## src/rtl/tt_pin_conditioner.sv

```systemverilog
// rtl/tt_pin_conditioner.sv - synchronise, debounce and edge-detect raw input pins
//
// Parameters:
//   NCH         number of input channels (1..16)
//   SYNC_STAGES synchroniser depth (>=2)
//   DEB_CYCLES  enabled cycles a new level must persist before it is accepted (>=1)
//   RESET_VAL   reset level of every synchroniser flop and stable bit
// Optional feature macro: TT_PIN_EVT_LATCH_EN (sticky per-channel event flags)
//
// Ports:
//   clk        system clock
//   rst_n      asynchronous active-low reset
//   ena        design enable; low freezes debounce state and suppresses events
//   pin_i      raw asynchronous pin levels
//   stable_o   debounced level per channel
//   rise_o     one-cycle pulse when stable_o goes 0->1
//   fall_o     one-cycle pulse when stable_o goes 1->0
//   evt_clr_i  clears sticky event flags (ignored without TT_PIN_EVT_LATCH_EN)
//   evt_o      sticky event flags (tied low without TT_PIN_EVT_LATCH_EN)
module tt_pin_conditioner #(
  parameter int NCH         = 8,
  parameter int SYNC_STAGES = 2,
  parameter int DEB_CYCLES  = 4,
  parameter bit RESET_VAL   = 1'b0
) (
  input  logic           clk,
  input  logic           rst_n,
  input  logic           ena,
  input  logic [NCH-1:0] pin_i,
  output logic [NCH-1:0] stable_o,
  output logic [NCH-1:0] rise_o,
  output logic [NCH-1:0] fall_o,
  input  logic [NCH-1:0] evt_clr_i,
  output logic [NCH-1:0] evt_o
);

  localparam int            CW       = $clog2(DEB_CYCLES + 1);
  localparam logic [CW-1:0] CNT_LAST = CW'(DEB_CYCLES - 1);
  localparam logic [NCH-1:0] RST_VEC = {NCH{RESET_VAL}};

  // Synchroniser: stage 0 samples the pin, the last stage feeds the debouncer.
  logic [SYNC_STAGES-1:0][NCH-1:0] sync_q;
  logic [NCH-1:0]                  s;

  assign s = sync_q[SYNC_STAGES-1];

  always_ff @(posedge clk or negedge rst_n) begin
    if (!rst_n) begin
      sync_q <= {SYNC_STAGES{RST_VEC}};
    end else begin
      sync_q <= {sync_q[SYNC_STAGES-2:0], pin_i};
    end
  end

  // Debounce state
  logic [NCH-1:0][CW-1:0] cnt_q, cnt_d;
  logic [NCH-1:0]         stable_q, stable_d;
  logic [NCH-1:0]         rise_q, rise_d;
  logic [NCH-1:0]         fall_q, fall_d;

  // The counter counts consecutive mismatching cycles; reaching CNT_LAST with
  // one more mismatch accepts the new level, so it never exceeds CNT_LAST.
  always_comb begin
    cnt_d    = cnt_q;
    stable_d = stable_q;
    rise_d   = '0;
    fall_d   = '0;
    if (ena) begin
      for (int ch = 0; ch < NCH; ch++) begin
        if (s[ch] == stable_q[ch]) begin
          cnt_d[ch] = '0;
        end else if (cnt_q[ch] == CNT_LAST) begin
          cnt_d[ch]    = '0;
          stable_d[ch] = s[ch];
          rise_d[ch]   = s[ch];
          fall_d[ch]   = ~s[ch];
        end else begin
          cnt_d[ch] = cnt_q[ch] + CW'(1);
        end
      end
    end
  end

  always_ff @(posedge clk or negedge rst_n) begin
    if (!rst_n) begin
      cnt_q    <= '0;
      stable_q <= RST_VEC;
      rise_q   <= '0;
      fall_q   <= '0;
    end else begin
      cnt_q    <= cnt_d;
      stable_q <= stable_d;
      rise_q   <= rise_d;
      fall_q   <= fall_d;
    end
  end

  assign stable_o = stable_q;
  assign rise_o   = rise_q;
  assign fall_o   = fall_q;

`ifdef TT_PIN_EVT_LATCH_EN
  logic [NCH-1:0] evt_q, evt_d;

  // A new event takes priority over a coincident clear.
  always_comb begin
    evt_d = evt_q;
    if (ena) begin
      evt_d = (evt_q & ~evt_clr_i) | rise_d | fall_d;
    end
  end

  always_ff @(posedge clk or negedge rst_n) begin
    if (!rst_n) begin
      evt_q <= '0;
    end else begin
      evt_q <= evt_d;
    end
  end

  assign evt_o = evt_q;
`else
  logic unused_evt_clr;

  assign unused_evt_clr = ^evt_clr_i;
  assign evt_o          = '0;
`endif

endmodule

```

## config.mk

```make
export PLATFORM = asap7
export DESIGN_NAME = tt_pin_conditioner
export DESIGN_NICKNAME = d
export VERILOG_FILES = /design/src/rtl/tt_pin_conditioner.sv
export SDC_FILE = /design/constraint.sdc
export NUM_CORES = 1
export LEC_CHECK = 0
export BUFFER_PORTS_ARGS = -buffer_cell BUFx2_ASAP7_75t_R
export CAP_MARGIN = 30
export CORE_MARGIN = 1.5
export CORE_UTILIZATION = 61
export CORNER = BC
export CTS_CLUSTER_SIZE = 40
export DETAILED_ROUTE_END_ITERATION = 10
export PLACE_DENSITY = 0.85
export REMOVE_ABC_BUFFERS = 1
export SYNTH_ARGS = -nofsm -noshare
export SYNTH_HDL_FRONTEND = slang
export SYNTH_SLANG_ARGS = --single-unit
```

## constraint.sdc

```tcl
# times in ps, capacitances in fF
create_clock -name clk -period 300 [get_ports clk]
set_input_delay 45 -clock clk [delete_from_list [all_inputs] [get_ports clk]]
set_output_delay 45 -clock clk [all_outputs]
set_load 10 [all_outputs]
```

## asap7_excerpts/config.mk

```make
# Excerpt of asap7/config.mk
# The design's config.mk overrides what is set with ?=.
export DONT_USE_CELLS          = *x1p*_ASAP7* *xp*_ASAP7*
export DONT_USE_CELLS          += SDF* ICG*
export IO_PLACER_H             ?= M4
export IO_PLACER_V             ?= M5
export MIN_ROUTING_LAYER       ?= M2
export MIN_CLK_ROUTING_LAYER   ?= M4
export MAX_ROUTING_LAYER       ?= M7
```

## asap7_excerpts/tech.lef

```lef
# Excerpt of asap7/lef/asap7_tech_1x_201209.lef
LAYER M1
  TYPE ROUTING ;
  DIRECTION VERTICAL ;
  PITCH 0.036 ;
  WIDTH 0.018 ;
END M1
LAYER M2
  TYPE ROUTING ;
  DIRECTION HORIZONTAL ;
  WIDTH 0.018 ;
  PITCH 0.045 0.036 ;
END M2
LAYER M3
  TYPE ROUTING ;
  DIRECTION VERTICAL ;
  PITCH 0.036 ;
  WIDTH 0.018 ;
END M3
LAYER M4
  TYPE ROUTING ;
  DIRECTION HORIZONTAL ;
  PITCH 0.048 ;
  WIDTH 0.024 ;
END M4
LAYER M5
  TYPE ROUTING ;
  DIRECTION VERTICAL ;
  PITCH 0.048 ;
  WIDTH 0.024 ;
END M5
LAYER M6
  TYPE ROUTING ;
  DIRECTION HORIZONTAL ;
  PITCH 0.064 ;
  WIDTH 0.032 ;
END M6
LAYER M7
  TYPE ROUTING ;
  DIRECTION VERTICAL ;
  PITCH 0.064 ;
  WIDTH 0.032 ;
  TYPE ROUTING ;
  DIRECTION VERTICAL ;
END M7
# Excerpt of asap7/lef/asap7sc7p5t_28_R_1x_220121a.lef
SITE asap7sc7p5t
  CLASS CORE ;
  SIZE 0.054 BY 0.270 ;
END asap7sc7p5t
```

## asap7_excerpts/setRC.tcl

```tcl
# Excerpt of asap7/setRC.tcl
# Resistance in kohm and capacitance in fF, per um of wire. Final timing uses extracted values instead.
set_layer_rc -layer M2 -resistance 4.62311E-02 -capacitance 1.84542E-01
set_layer_rc -layer M3 -resistance 3.63251E-02 -capacitance 1.53955E-01
set_layer_rc -layer M4 -resistance 2.03083E-02 -capacitance 1.89434E-01
set_layer_rc -layer M5 -resistance 1.93005E-02 -capacitance 1.71593E-01
set_layer_rc -layer M6 -resistance 1.18619E-02 -capacitance 1.76146E-01
set_layer_rc -layer M7 -resistance 1.25311E-02 -capacitance 1.47030E-01
set_wire_rc -signal -resistance 3.23151E-02 -capacitance 1.73323E-01
set_wire_rc -clock -resistance 5.13971E-02 -capacitance 1.44549E-01
```

## asap7_excerpts/cells.lib

```liberty
/* Excerpt of the cell library that the flow read, with its values unchanged. Cells: for some kinds
   of gate, the type with the most total area after synthesis (run 1). Some cells of the worst setup
   path after layout (run 1) are included. Some of that path's arcs have their delay table, in full.
   Units and nominal conditions, the same in each file, are given once. Everything else is left out.
   */
/* asap7/lib/NLDM/asap7sc7p5t_AO_RVT_FF_nldm_211120.lib.gz */
library (asap7sc7p5t_AO_RVT_FF_nldm_211120) {
  delay_model : table_lookup;
  capacitive_load_unit (1,ff);
  leakage_power_unit : "1pW";
  time_unit : "1ps";
  voltage_unit : "1V";
  nom_temperature : 0;
  nom_voltage : 0.77;
  operating_conditions (PVT_0P77V_0C) {
    process : 1;
    temperature : 0;
    voltage : 0.77;
  }
  cell (AOI21x1_ASAP7_75t_R) {
    area : 0.11664;
    leakage_power () {
      value : 80.7926;
    }
    pin (Y) {
      direction : output;
      function : "(!A1 * !B) + (!A2 * !B)";
    }
    pin (A1) {
      direction : input;
      capacitance : 1.23979;
      rise_capacitance : 1.22328;
      fall_capacitance : 1.23979;
    }
    pin (A2) {
      direction : input;
      capacitance : 1.08977;
      rise_capacitance : 1.08884;
      fall_capacitance : 1.08977;
    }
    pin (B) {
      direction : input;
      capacitance : 1.24162;
      rise_capacitance : 1.24162;
      fall_capacitance : 1.23913;
    }
  }
}
/* asap7/lib/NLDM/asap7sc7p5t_INVBUF_RVT_FF_nldm_220122.lib.gz */
library (asap7sc7p5t_INVBUF_RVT_FF_nldm_211120) {
  lu_table_template (delay_template_7x7_x1) {
    variable_1 : input_net_transition;
    variable_2 : total_output_net_capacitance;
  }
  cell (BUFx2_ASAP7_75t_R) {
    area : 0.0729;
    pin (Y) {
      direction : output;
      function : "A";
      timing () {
        related_pin : "A";
        timing_sense : positive_unate;
        timing_type : combinational;
        cell_rise (delay_template_7x7_x1) {
          index_1 ("5, 10, 20, 40, 80, 160, 320");
          index_2 ("1.44, 2.88, 5.76, 11.52, 23.04, 46.08, 92.16");
          values ( \
            "12.833, 15.1458, 19.2469, 27.0069, 42.2618, 72.6543, 133.354", \
            "14.375, 16.6819, 20.7855, 28.5441, 43.7948, 74.1835, 134.892", \
            "17.1077, 19.4002, 23.4934, 31.2509, 46.5124, 76.8973, 137.61", \
            "20.8177, 23.184, 27.2907, 35.1222, 50.3904, 80.7705, 141.482", \
            "25.6039, 28.1015, 32.3042, 40.0777, 55.4388, 85.8452, 146.558", \
            "31.6728, 34.398, 38.8072, 46.5747, 61.8341, 92.0182, 152.527", \
            "38.4882, 41.6179, 46.4592, 54.3858, 69.8277, 100.137, 160.306" \
          );
        }
      }
    }
    pin (A) {
      direction : input;
      capacitance : 0.577042;
      rise_capacitance : 0.577042;
      fall_capacitance : 0.576706;
    }
  }
  cell (INVx1_ASAP7_75t_R) {
    area : 0.04374;
    leakage_power () {
      value : 32.6162;
    }
    pin (Y) {
      direction : output;
      function : "!A";
    }
    pin (A) {
      direction : input;
      capacitance : 0.683716;
      rise_capacitance : 0.683678;
      fall_capacitance : 0.683716;
    }
  }
}
/* asap7/lib/NLDM/asap7sc7p5t_OA_RVT_FF_nldm_211120.lib.gz */
library (asap7sc7p5t_OA_RVT_FF_nldm_211120) {
  cell (OAI21x1_ASAP7_75t_R) {
    area : 0.11664;
    leakage_power () {
      value : 91.5746;
    }
    pin (Y) {
      direction : output;
      function : "(!A1 * !A2) + (!B)";
    }
    pin (A1) {
      direction : input;
      capacitance : 1.23921;
      rise_capacitance : 1.23921;
      fall_capacitance : 1.22492;
    }
    pin (A2) {
      direction : input;
      capacitance : 1.07892;
      rise_capacitance : 1.07761;
      fall_capacitance : 1.07892;
    }
    pin (B) {
      direction : input;
      capacitance : 1.37889;
      rise_capacitance : 1.37827;
      fall_capacitance : 1.37889;
    }
  }
}
/* asap7/lib/NLDM/asap7sc7p5t_SIMPLE_RVT_FF_nldm_211120.lib.gz */
library (asap7sc7p5t_SIMPLE_RVT_FF_nldm_250407) {
  cell (AND5x1_ASAP7_75t_R) {
    area : 0.11664;
    cell_leakage_power : 56.8964;
    leakage_power () {
      value : 56.8964;
    }
    pin (Y) {
      direction : output;
      function : "(A * B * C * D * E)";
    }
    pin (A) {
      direction : input;
      capacitance : 0.565781;
      rise_capacitance : 0.563914;
      fall_capacitance : 0.565781;
    }
    pin (B) {
      direction : input;
      capacitance : 0.521039;
      rise_capacitance : 0.521039;
      fall_capacitance : 0.510908;
    }
    pin (C) {
      direction : input;
      capacitance : 0.519626;
      rise_capacitance : 0.519626;
      fall_capacitance : 0.508592;
    }
    pin (D) {
      direction : input;
      capacitance : 0.519304;
      rise_capacitance : 0.519304;
      fall_capacitance : 0.507665;
    }
    pin (E) {
      direction : input;
      capacitance : 0.560405;
      rise_capacitance : 0.560405;
      fall_capacitance : 0.547897;
    }
  }
}
/* asap7/lib/NLDM/asap7sc7p5t_SEQ_RVT_FF_nldm_220123.lib */
library (asap7sc7p5t_SEQ_RVT_FF_nldm_220123) {
  lu_table_template (delay_template_7x7) {
    variable_1 : input_net_transition;
    variable_2 : total_output_net_capacitance;
  }
  cell (DFFASRHQNx1_ASAP7_75t_R) {
    area : 0.37908;
    leakage_power () {
      value : 190.671;
    }
    pin (QN) {
      direction : output;
      function : "IQN";
      timing () {
        related_pin : "CLK";
        timing_sense : non_unate;
        timing_type : rising_edge;
        cell_fall (delay_template_7x7) {
          index_1 ("5, 10, 20, 40, 80, 160, 320");
          index_2 ("0.72, 1.44, 2.88, 5.76, 11.52, 23.04, 46.08");
          values ( \
            "36.5224, 40.4407, 46.7566, 56.3899, 71.9257, 99.6584, 153.253", \
            "38.0546, 41.9779, 48.2945, 57.9249, 73.4601, 101.169, 154.744", \
            "40.8568, 44.7739, 51.0991, 60.73, 76.2625, 103.966, 157.508", \
            "45.0069, 48.9207, 55.2367, 64.8754, 80.4174, 108.155, 161.747", \
            "50.5199, 54.4289, 60.7485, 70.3828, 85.9414, 113.695, 167.257", \
            "57.7569, 61.6462, 67.9493, 77.5765, 93.1119, 120.851, 174.49", \
            "66.8251, 70.6945, 76.9778, 86.5942, 102.135, 129.85, 183.41" \
          );
        }
      }
    }
    pin (CLK) {
      direction : input;
      capacitance : 0.503152;
      rise_capacitance : 0.503152;
      fall_capacitance : 0.502958;
    }
    pin (D) {
      direction : input;
      capacitance : 0.623429;
      rise_capacitance : 0.623429;
      fall_capacitance : 0.620511;
    }
    pin (RESETN) {
      direction : input;
      capacitance : 0.802909;
      rise_capacitance : 0.802909;
      fall_capacitance : 0.800303;
    }
    pin (SETN) {
      direction : input;
      capacitance : 1.16446;
      rise_capacitance : 1.16211;
      fall_capacitance : 1.16446;
    }
    ff (IQN,IQNN) {
      clear : "!SETN";
      clocked_on : "CLK";
      next_state : "!D";
      preset : "!RESETN";
    }
  }
}
```

## Use of the excerpt's cells after synthesis (run 1)

Cells by type:

| cell type | count | total area (um^2) |
|---|---|---|
| DFFASRHQNx1 | 64 | 24.261 |
| INVx1 | 57 | 2.493 |
| OAI21x1 | 15 | 1.750 |
| AND5x1 | 14 | 1.633 |
| AOI21x1 | 14 | 1.633 |
| BUFx2 | 11 | 0.802 |
| other types (16) | 84 | 8.442 |
| total | 259 | 41.014 |

## Cell delays on the worst setup path of the routed design (run 1)

Extracted parasitics: loads include the wires, and delays are computed at the effective capacitance, not at the whole load.

- Path type: flip-flop to output port
- Clock arrival at the launching flip-flop: 44.6 ps

Arcs:

| cell type | pins | edges | input wire delay (ps) | input slew (ps) | fanout | output load (fF) | arc delay (ps) | output arrival (ps) |
|---|---|---|---|---|---|---|---|---|
| DFFASRHQNx1 | CLK to QN | rise to fall | 0.0 | 24.2 | 4 | 4.12 | 55.8 | 100.5 |
| INVx1 | A to Y | fall to rise | 0.3 | 34.5 | 2 | 1.35 | 13.9 | 114.7 |
| BUFx2 | A to Y | rise to rise | 0.1 | 16.7 | 1 | 10.20 | 28.1 | 142.8 |

- Arrival: 143.7 ps
- Required time: 255.0 ps
- Path slack: 111.3 ps

==> impl_metrics.yaml, run 1 <==
run_status:
  status: "completed"
synth:
  ys_types: 22
  ys_top_cells_by_count: "64 x DFFASRHQNx1, 57 x INVx1, 15 x OA21x2, 15 x OAI21x1"
  synth-seq-area-share: 0.592
  synthAdderAreaFrac: 0
  synth_comb_area_leader: "simple AND/OR/NAND/NOR gates"
  synth-compound-area-share: 0.122
  yosys-top-cells-area: "DFFASRHQNx1 59%, INVx1 6.1%, OAI21x1 4.3%"
  yosysTopAreaCellShare: 0.592
  syn_area_um2: 41.0
  netlist_instances: 259
  async_flop_share: 1.00
  yosysWarnings: 1
  yosysTopAreaCell: "DFFASRHQNx1"
  synth.avg_cell_area_um2: 0.158
  synthMostInstantiatedCell: "DFFASRHQNx1"
  synth_simple_gate_area_frac: 0.157
  ys.flop_type: "DFFASRHQNx1"
  ys_seq_elements: 64
  synth_xor_area_frac: 0.0313
pwr:
  p_leak_nw: 19.9
  p_total_w: 0.000999
  powerDensity_nw_per_um2: 20200
  ir_worst_vdd_mv: 5.28
cts:
  cts_buffer_depth: 2
  cts-root-buf: "BUFx2"
  cts_made_buffers: 9
  clk_latency_ps: 45
  clkSinkCount: 64
  cts_tree: "built"
  ctsResizeCount: 0
  clkTransAtPathRegs_ps: 24
  h-tree-depth: 3
grt:
  grt_max_degree: 65
  grt_pass1_wl_um: 1050
  grt_remaining_overflow: 0
  groute.usage.overall: 0.0640
  grt_pass1_vias: 2385
timing:
  fmax_mhz: 5300
  hold_viol: 0
  finalCriticalPeriod_ps: 189
  fin_ws_ps: 111
  tightest_slew_ps: 124
  slew_viol_final: 0
  skew_ps: 3.88
  fin_setup_tns_ps: 0
  slew_headroom: 0.613
  timing.final.crit_share: 0.629
  setup_viol: 0
  rsz0062_at_grt: "no"
floorplanning:
  initial_core_util: 0.642
  die-area_um2: 125
  core_area_um2: 63.8
  io_pins: 51
  die_y_um: 11.2
  rows: 29
  die_x_um: 11.2
final_layout:
  nets: 387
  utilization: 0.774
  drive_gt1_frac: 0.226
  stdcell_area_um2: 49.4
  antenna_cells: 0
  area_growth_pct: 20.4
place:
  pre_cts_slack_ps: 107
  hpwl_um: 447
  gp_congestion: 0.533
  io_buffers: 34
  dpl-instance-area_um2: 47.0
critical_path:
  critPathLaunchType: "register"
  r2r-end: "cnt_q[12]"
  crit_arrival_ps: 144
  r2r-start: "stable_o[4]"
  crit_path_end_kind: "output pin"
  required_ps: 255
  critPathKind: "register to output pin"
  crit_fanout: 4
  reg2reg_depth: 3
  r2r_slack_ps: 166
detailed_routing:
  vias_per_cell: 5.99
  drt_wl_total_um: 626
  wl_per_cell_um: 1.46
  drc: 0
  ant_nets: 0
  vias: 2576
  first_pass_iters: 4
  dr.first_iter.drc_count: 62
flow_run:
  drv_cap: 0
worst_hold_path:
  min_path_type: "primary input to asynchronous set/reset pin"
==> flip-flops by register name, summed over array words and instances (netlist names) <==
register / count
s: 8
cnt_q: 24
stable_o: 8
sync_q: 8
fall_o: 8
rise_o: 8
==> how the worst max path moves through the flow <==
stage / from / to / slack, ps / depth (start not counted)
6_report: stable_o[1] / stable_o[1] / 111 / 2
5_1_grt: stable_o[1] / stable_o[1] / 105 / 2
4_1_cts: stable_o[1] / stable_o[1] / 111 / 2
3_5_place_dp: ena / cnt_q[16] / 107 / 4
3_3_place_gp: ena / cnt_q[16] / 111 / 4
2_1_floorplan: stable_o[0] / fall_o[0] / 162 / 2
==> cell families after synthesis <==
| logic type | Yosys count |
|---|---|
| buf+inv | 74 |
| simple gates | 66 |
| flops | 64 |
| xor+xnor | 8 |
| compound gates | 45 |
| other cells | 2 |
==> metrics by stage <==
step           cells  hold WS (ps)
6_report         430          7.51
5_1_grt          430          5.22
4_1_cts          429          7.98
3_5_place_dp     406          31.4
3_3_place_gp     406          30.9
2_1_floorplan    313          28.1
==> cell type report <==
type	instances	area, µm²
tie cells	72	3.15
flip-flops and latches	64	24.3
well taps	58	1.69
inverters	58	2.60
clock buffers	13	1.31
multi-input cells	119	12.7
fillers	291	14.4
repair buffers	44	3.53
clock inverters	2	0.146
==> metal layers <==
layer	track usage	wire length (µm)	share of wire	up-vias
M1	-	-	-	988
M2	0.127	204	0.33	1396
M3	0.138	339	0.54	165
M4	0.0213	61	0.097	27
M5	0.0253	21	0.034	0
M6	0	0	0	0
M7	0	0	0	-
==> power breakdown <==
group          switching [W]  leakage (nW)  total [W]  internal (W)
clock network       0.000110          1.07   0.000209     0.0000995
logic               0.000218          11.8   0.000364      0.000145
registers          0.0000941          7.03   0.000426      0.000332
total               0.000422          19.9   0.000999      0.000577
==> placed cells by master, fill, tap and decap left out, drive strengths merged, types with 2 or more instances in the layout <==
master and instances:
AOI21 14, AND5 14, OR3 8, INV 60
OA21 15, NAND2 2, AND3 11, AND4 8
DFFASRHQN 64, NOR2 14, BUF 57, OR4 7
TIELO 8, XNOR2 8, TIEHI 64, OAI21 15
==> worst max-delay path, stage by stage (launching register included) <==
cell and delay (ps):
DFFASRHQNx1 56, INVx1 14, BUFx2 28
==> timing repair <==
item                                   CTS  global route
setup buffers                            0             0
endpoints found under the hold margin    8             0
hold buffers                             8             0
Note: power is estimated with default switching activity, not from simulation.
==> run 2: changes to the inputs <==
CORE_UTILIZATION = 57   (was 61)
PLACE_DENSITY = 0.8   (was 0.85)
clock period = 190 ps   (was 300 ps; I/O delays follow)
==> impl_metrics.yaml, run 2 (synthesis gave the netlist of run 1 again) <==
final_layout:
  drive_gt1_frac: 0.254
  utilization: 0.742
  antenna_cells: 0
  stdcell_area_um2: 50.6
  area_growth_pct: 23.4
  layout_common_cells: "64 x DFFASRHQNx1, 64 x TIEHIx1, 61 x BUFx2, 57 x INVx1"
  largest_register_ffs: 24
  nets: 400
  top_register: "cnt_q"
  n_fill_cell: 350
grt:
  grt_pass1_vias: 2522
  groute.usage.overall: 0.0620
  grt_max_degree: 28
  grt_remaining_overflow: 0
  grt_pass1_wl_um: 1090
detailed_routing:
  drc: 0
  vias: 2625
  vias_per_cell: 5.89
  drt_wl_total_um: 633
  wl_per_cell_um: 1.42
  dr.first_iter.drc_count: 128
  ant_nets: 0
  first_pass_iters: 3
floorplanning:
  die_x_um: 11.5
  die-area_um2: 132
  io_pins: 51
  initial_core_util: 0.601
  die_y_um: 11.5
  core_area_um2: 68.2
  rows: 30
critical_path:
  critPathLaunch: "stable_o[6]"
  critPathKind: "register to output pin"
  r2r-start: "stable_o[0]"
  required_ps: 162
  crit_arrival_ps: 145
  r2r-end: "cnt_q[0]"
  critPathCapture: "stable_o[6]"
  crit_path_end_kind: "output pin"
  crit_fanout: 4
  reg2reg_depth: 3
  critPathLaunchType: "register"
  r2r_slack_ps: 57
cts:
  cts_tree: "built"
  cts_made_buffers: 9
  cts_buffer_depth: 2
  cts-root-buf: "BUFx2"
  clk_latency_ps: 45
  cts_setup_buffers: 0
  clkTransAtPathRegs_ps: 23
  clkSinkCount: 64
  h-tree-depth: 3
timing:
  fin_setup_tns_ps: 0
  hold_slack_ps: 2.31
  slew_headroom: 0.718
  slew_viol_final: 0
  fin_ws_ps: 16.2
  timing.final.crit_share: 0.915
  finalCriticalPeriod_ps: 174
  hold_viol: 0
  skew_ps: 3.47
  tightest_slew_ps: 90.4
  rsz0062_at_grt: "no"
  setup_viol: 0
  fmax_mhz: 5750
pwr:
  p_leak_nw: 20.7
  ir_worst_vdd_mv: 7.08
  powerDensity_nw_per_um2: 32100
flow_run:
  drv_cap: 0
place:
  io_buffers: 34
  hpwl_um: 468
  gp_congestion: 0.526
  pre_cts_slack_ps: 43.7
  dpl-instance-area_um2: 47.6
run_status:
  status: "completed"
worst_hold_path:
  min_path_type: "primary input to asynchronous set/reset pin"
==> run 2: cell count changes in the layout (fill, tap and decap cells not counted), sizes merged <==
cell  before  now
BUF       57   72
INV       60   59
==> run 2: routing by layer <==
layer  track usage  share of wire  up-vias  wire length (µm)
M7               0              0        -                 0
M6               0              0        0                 0
M5          0.0247          0.033        0                21
M4          0.0245          0.092       33                58
M3           0.132           0.54      142               342
M2           0.121           0.33     1435               211
M1               -              -     1015                 -
==> run 2: how the worst min path moves through the flow <==
| stage | cells past startpoint | to | from |
|---|---|---|---|
| 6_report | 2 | fall_o[0] | rst_n |
| 5_1_grt | 3 | sync_q[2] | pin_i[2] |
| 4_1_cts | 3 | sync_q[0] | pin_i[0] |
| 3_5_place_dp | 1 | sync_q[6] | pin_i[6] |
| 3_3_place_gp | 1 | sync_q[6] | pin_i[6] |
| 2_1_floorplan | 0 | cnt_q[0] | rst_n |
==> run 2: area by class of cell <==
type | count | area [µm²] | share of cell area
Tap cell | 60 | 1.75 | 0.0346
Inverter | 58 | 2.60 | 0.0513
Sequential cell | 64 | 24.3 | 0.479
Clock buffer | 15 | 1.66 | 0.0328
Timing Repair Buffer | 57 | 4.42 | 0.0873
Clock inverter | 1 | 0.0729 | 0.00144
Multi-Input combinational cell | 119 | 12.7 | 0.251
Tie cell | 72 | 3.15 | 0.0622
==> run 2: critical path, cell delays in order, from the launching register on <==
cell and delay (ps):
DFFASRHQNx1 56, INVx1 15, BUFx2 28
==> run 2: report_power, final <==
| group | internal [W] | switching [W] |
|---|---|---|
| Clock | 0.000201 | 0.000176 |
| Sequential | 0.000524 | 0.000146 |
| Combinational | 0.000233 | 0.000346 |
| Total | 0.000959 | 0.000668 |
==> run 2: metrics by stage <==
step	power, W	std cells
2_1_floorplan	0.00115	313
3_3_place_gp	0.00124	413
3_5_place_dp	0.00125	413
4_1_cts	0.00163	446
5_1_grt	0.00168	446
6_report	0.00163	446
==> run 2: what timing repair did <==
action	4_1_cts	5_1_grt
hold buffers	17	0
resized for setup	0	0
hold endpoints to repair	31	0
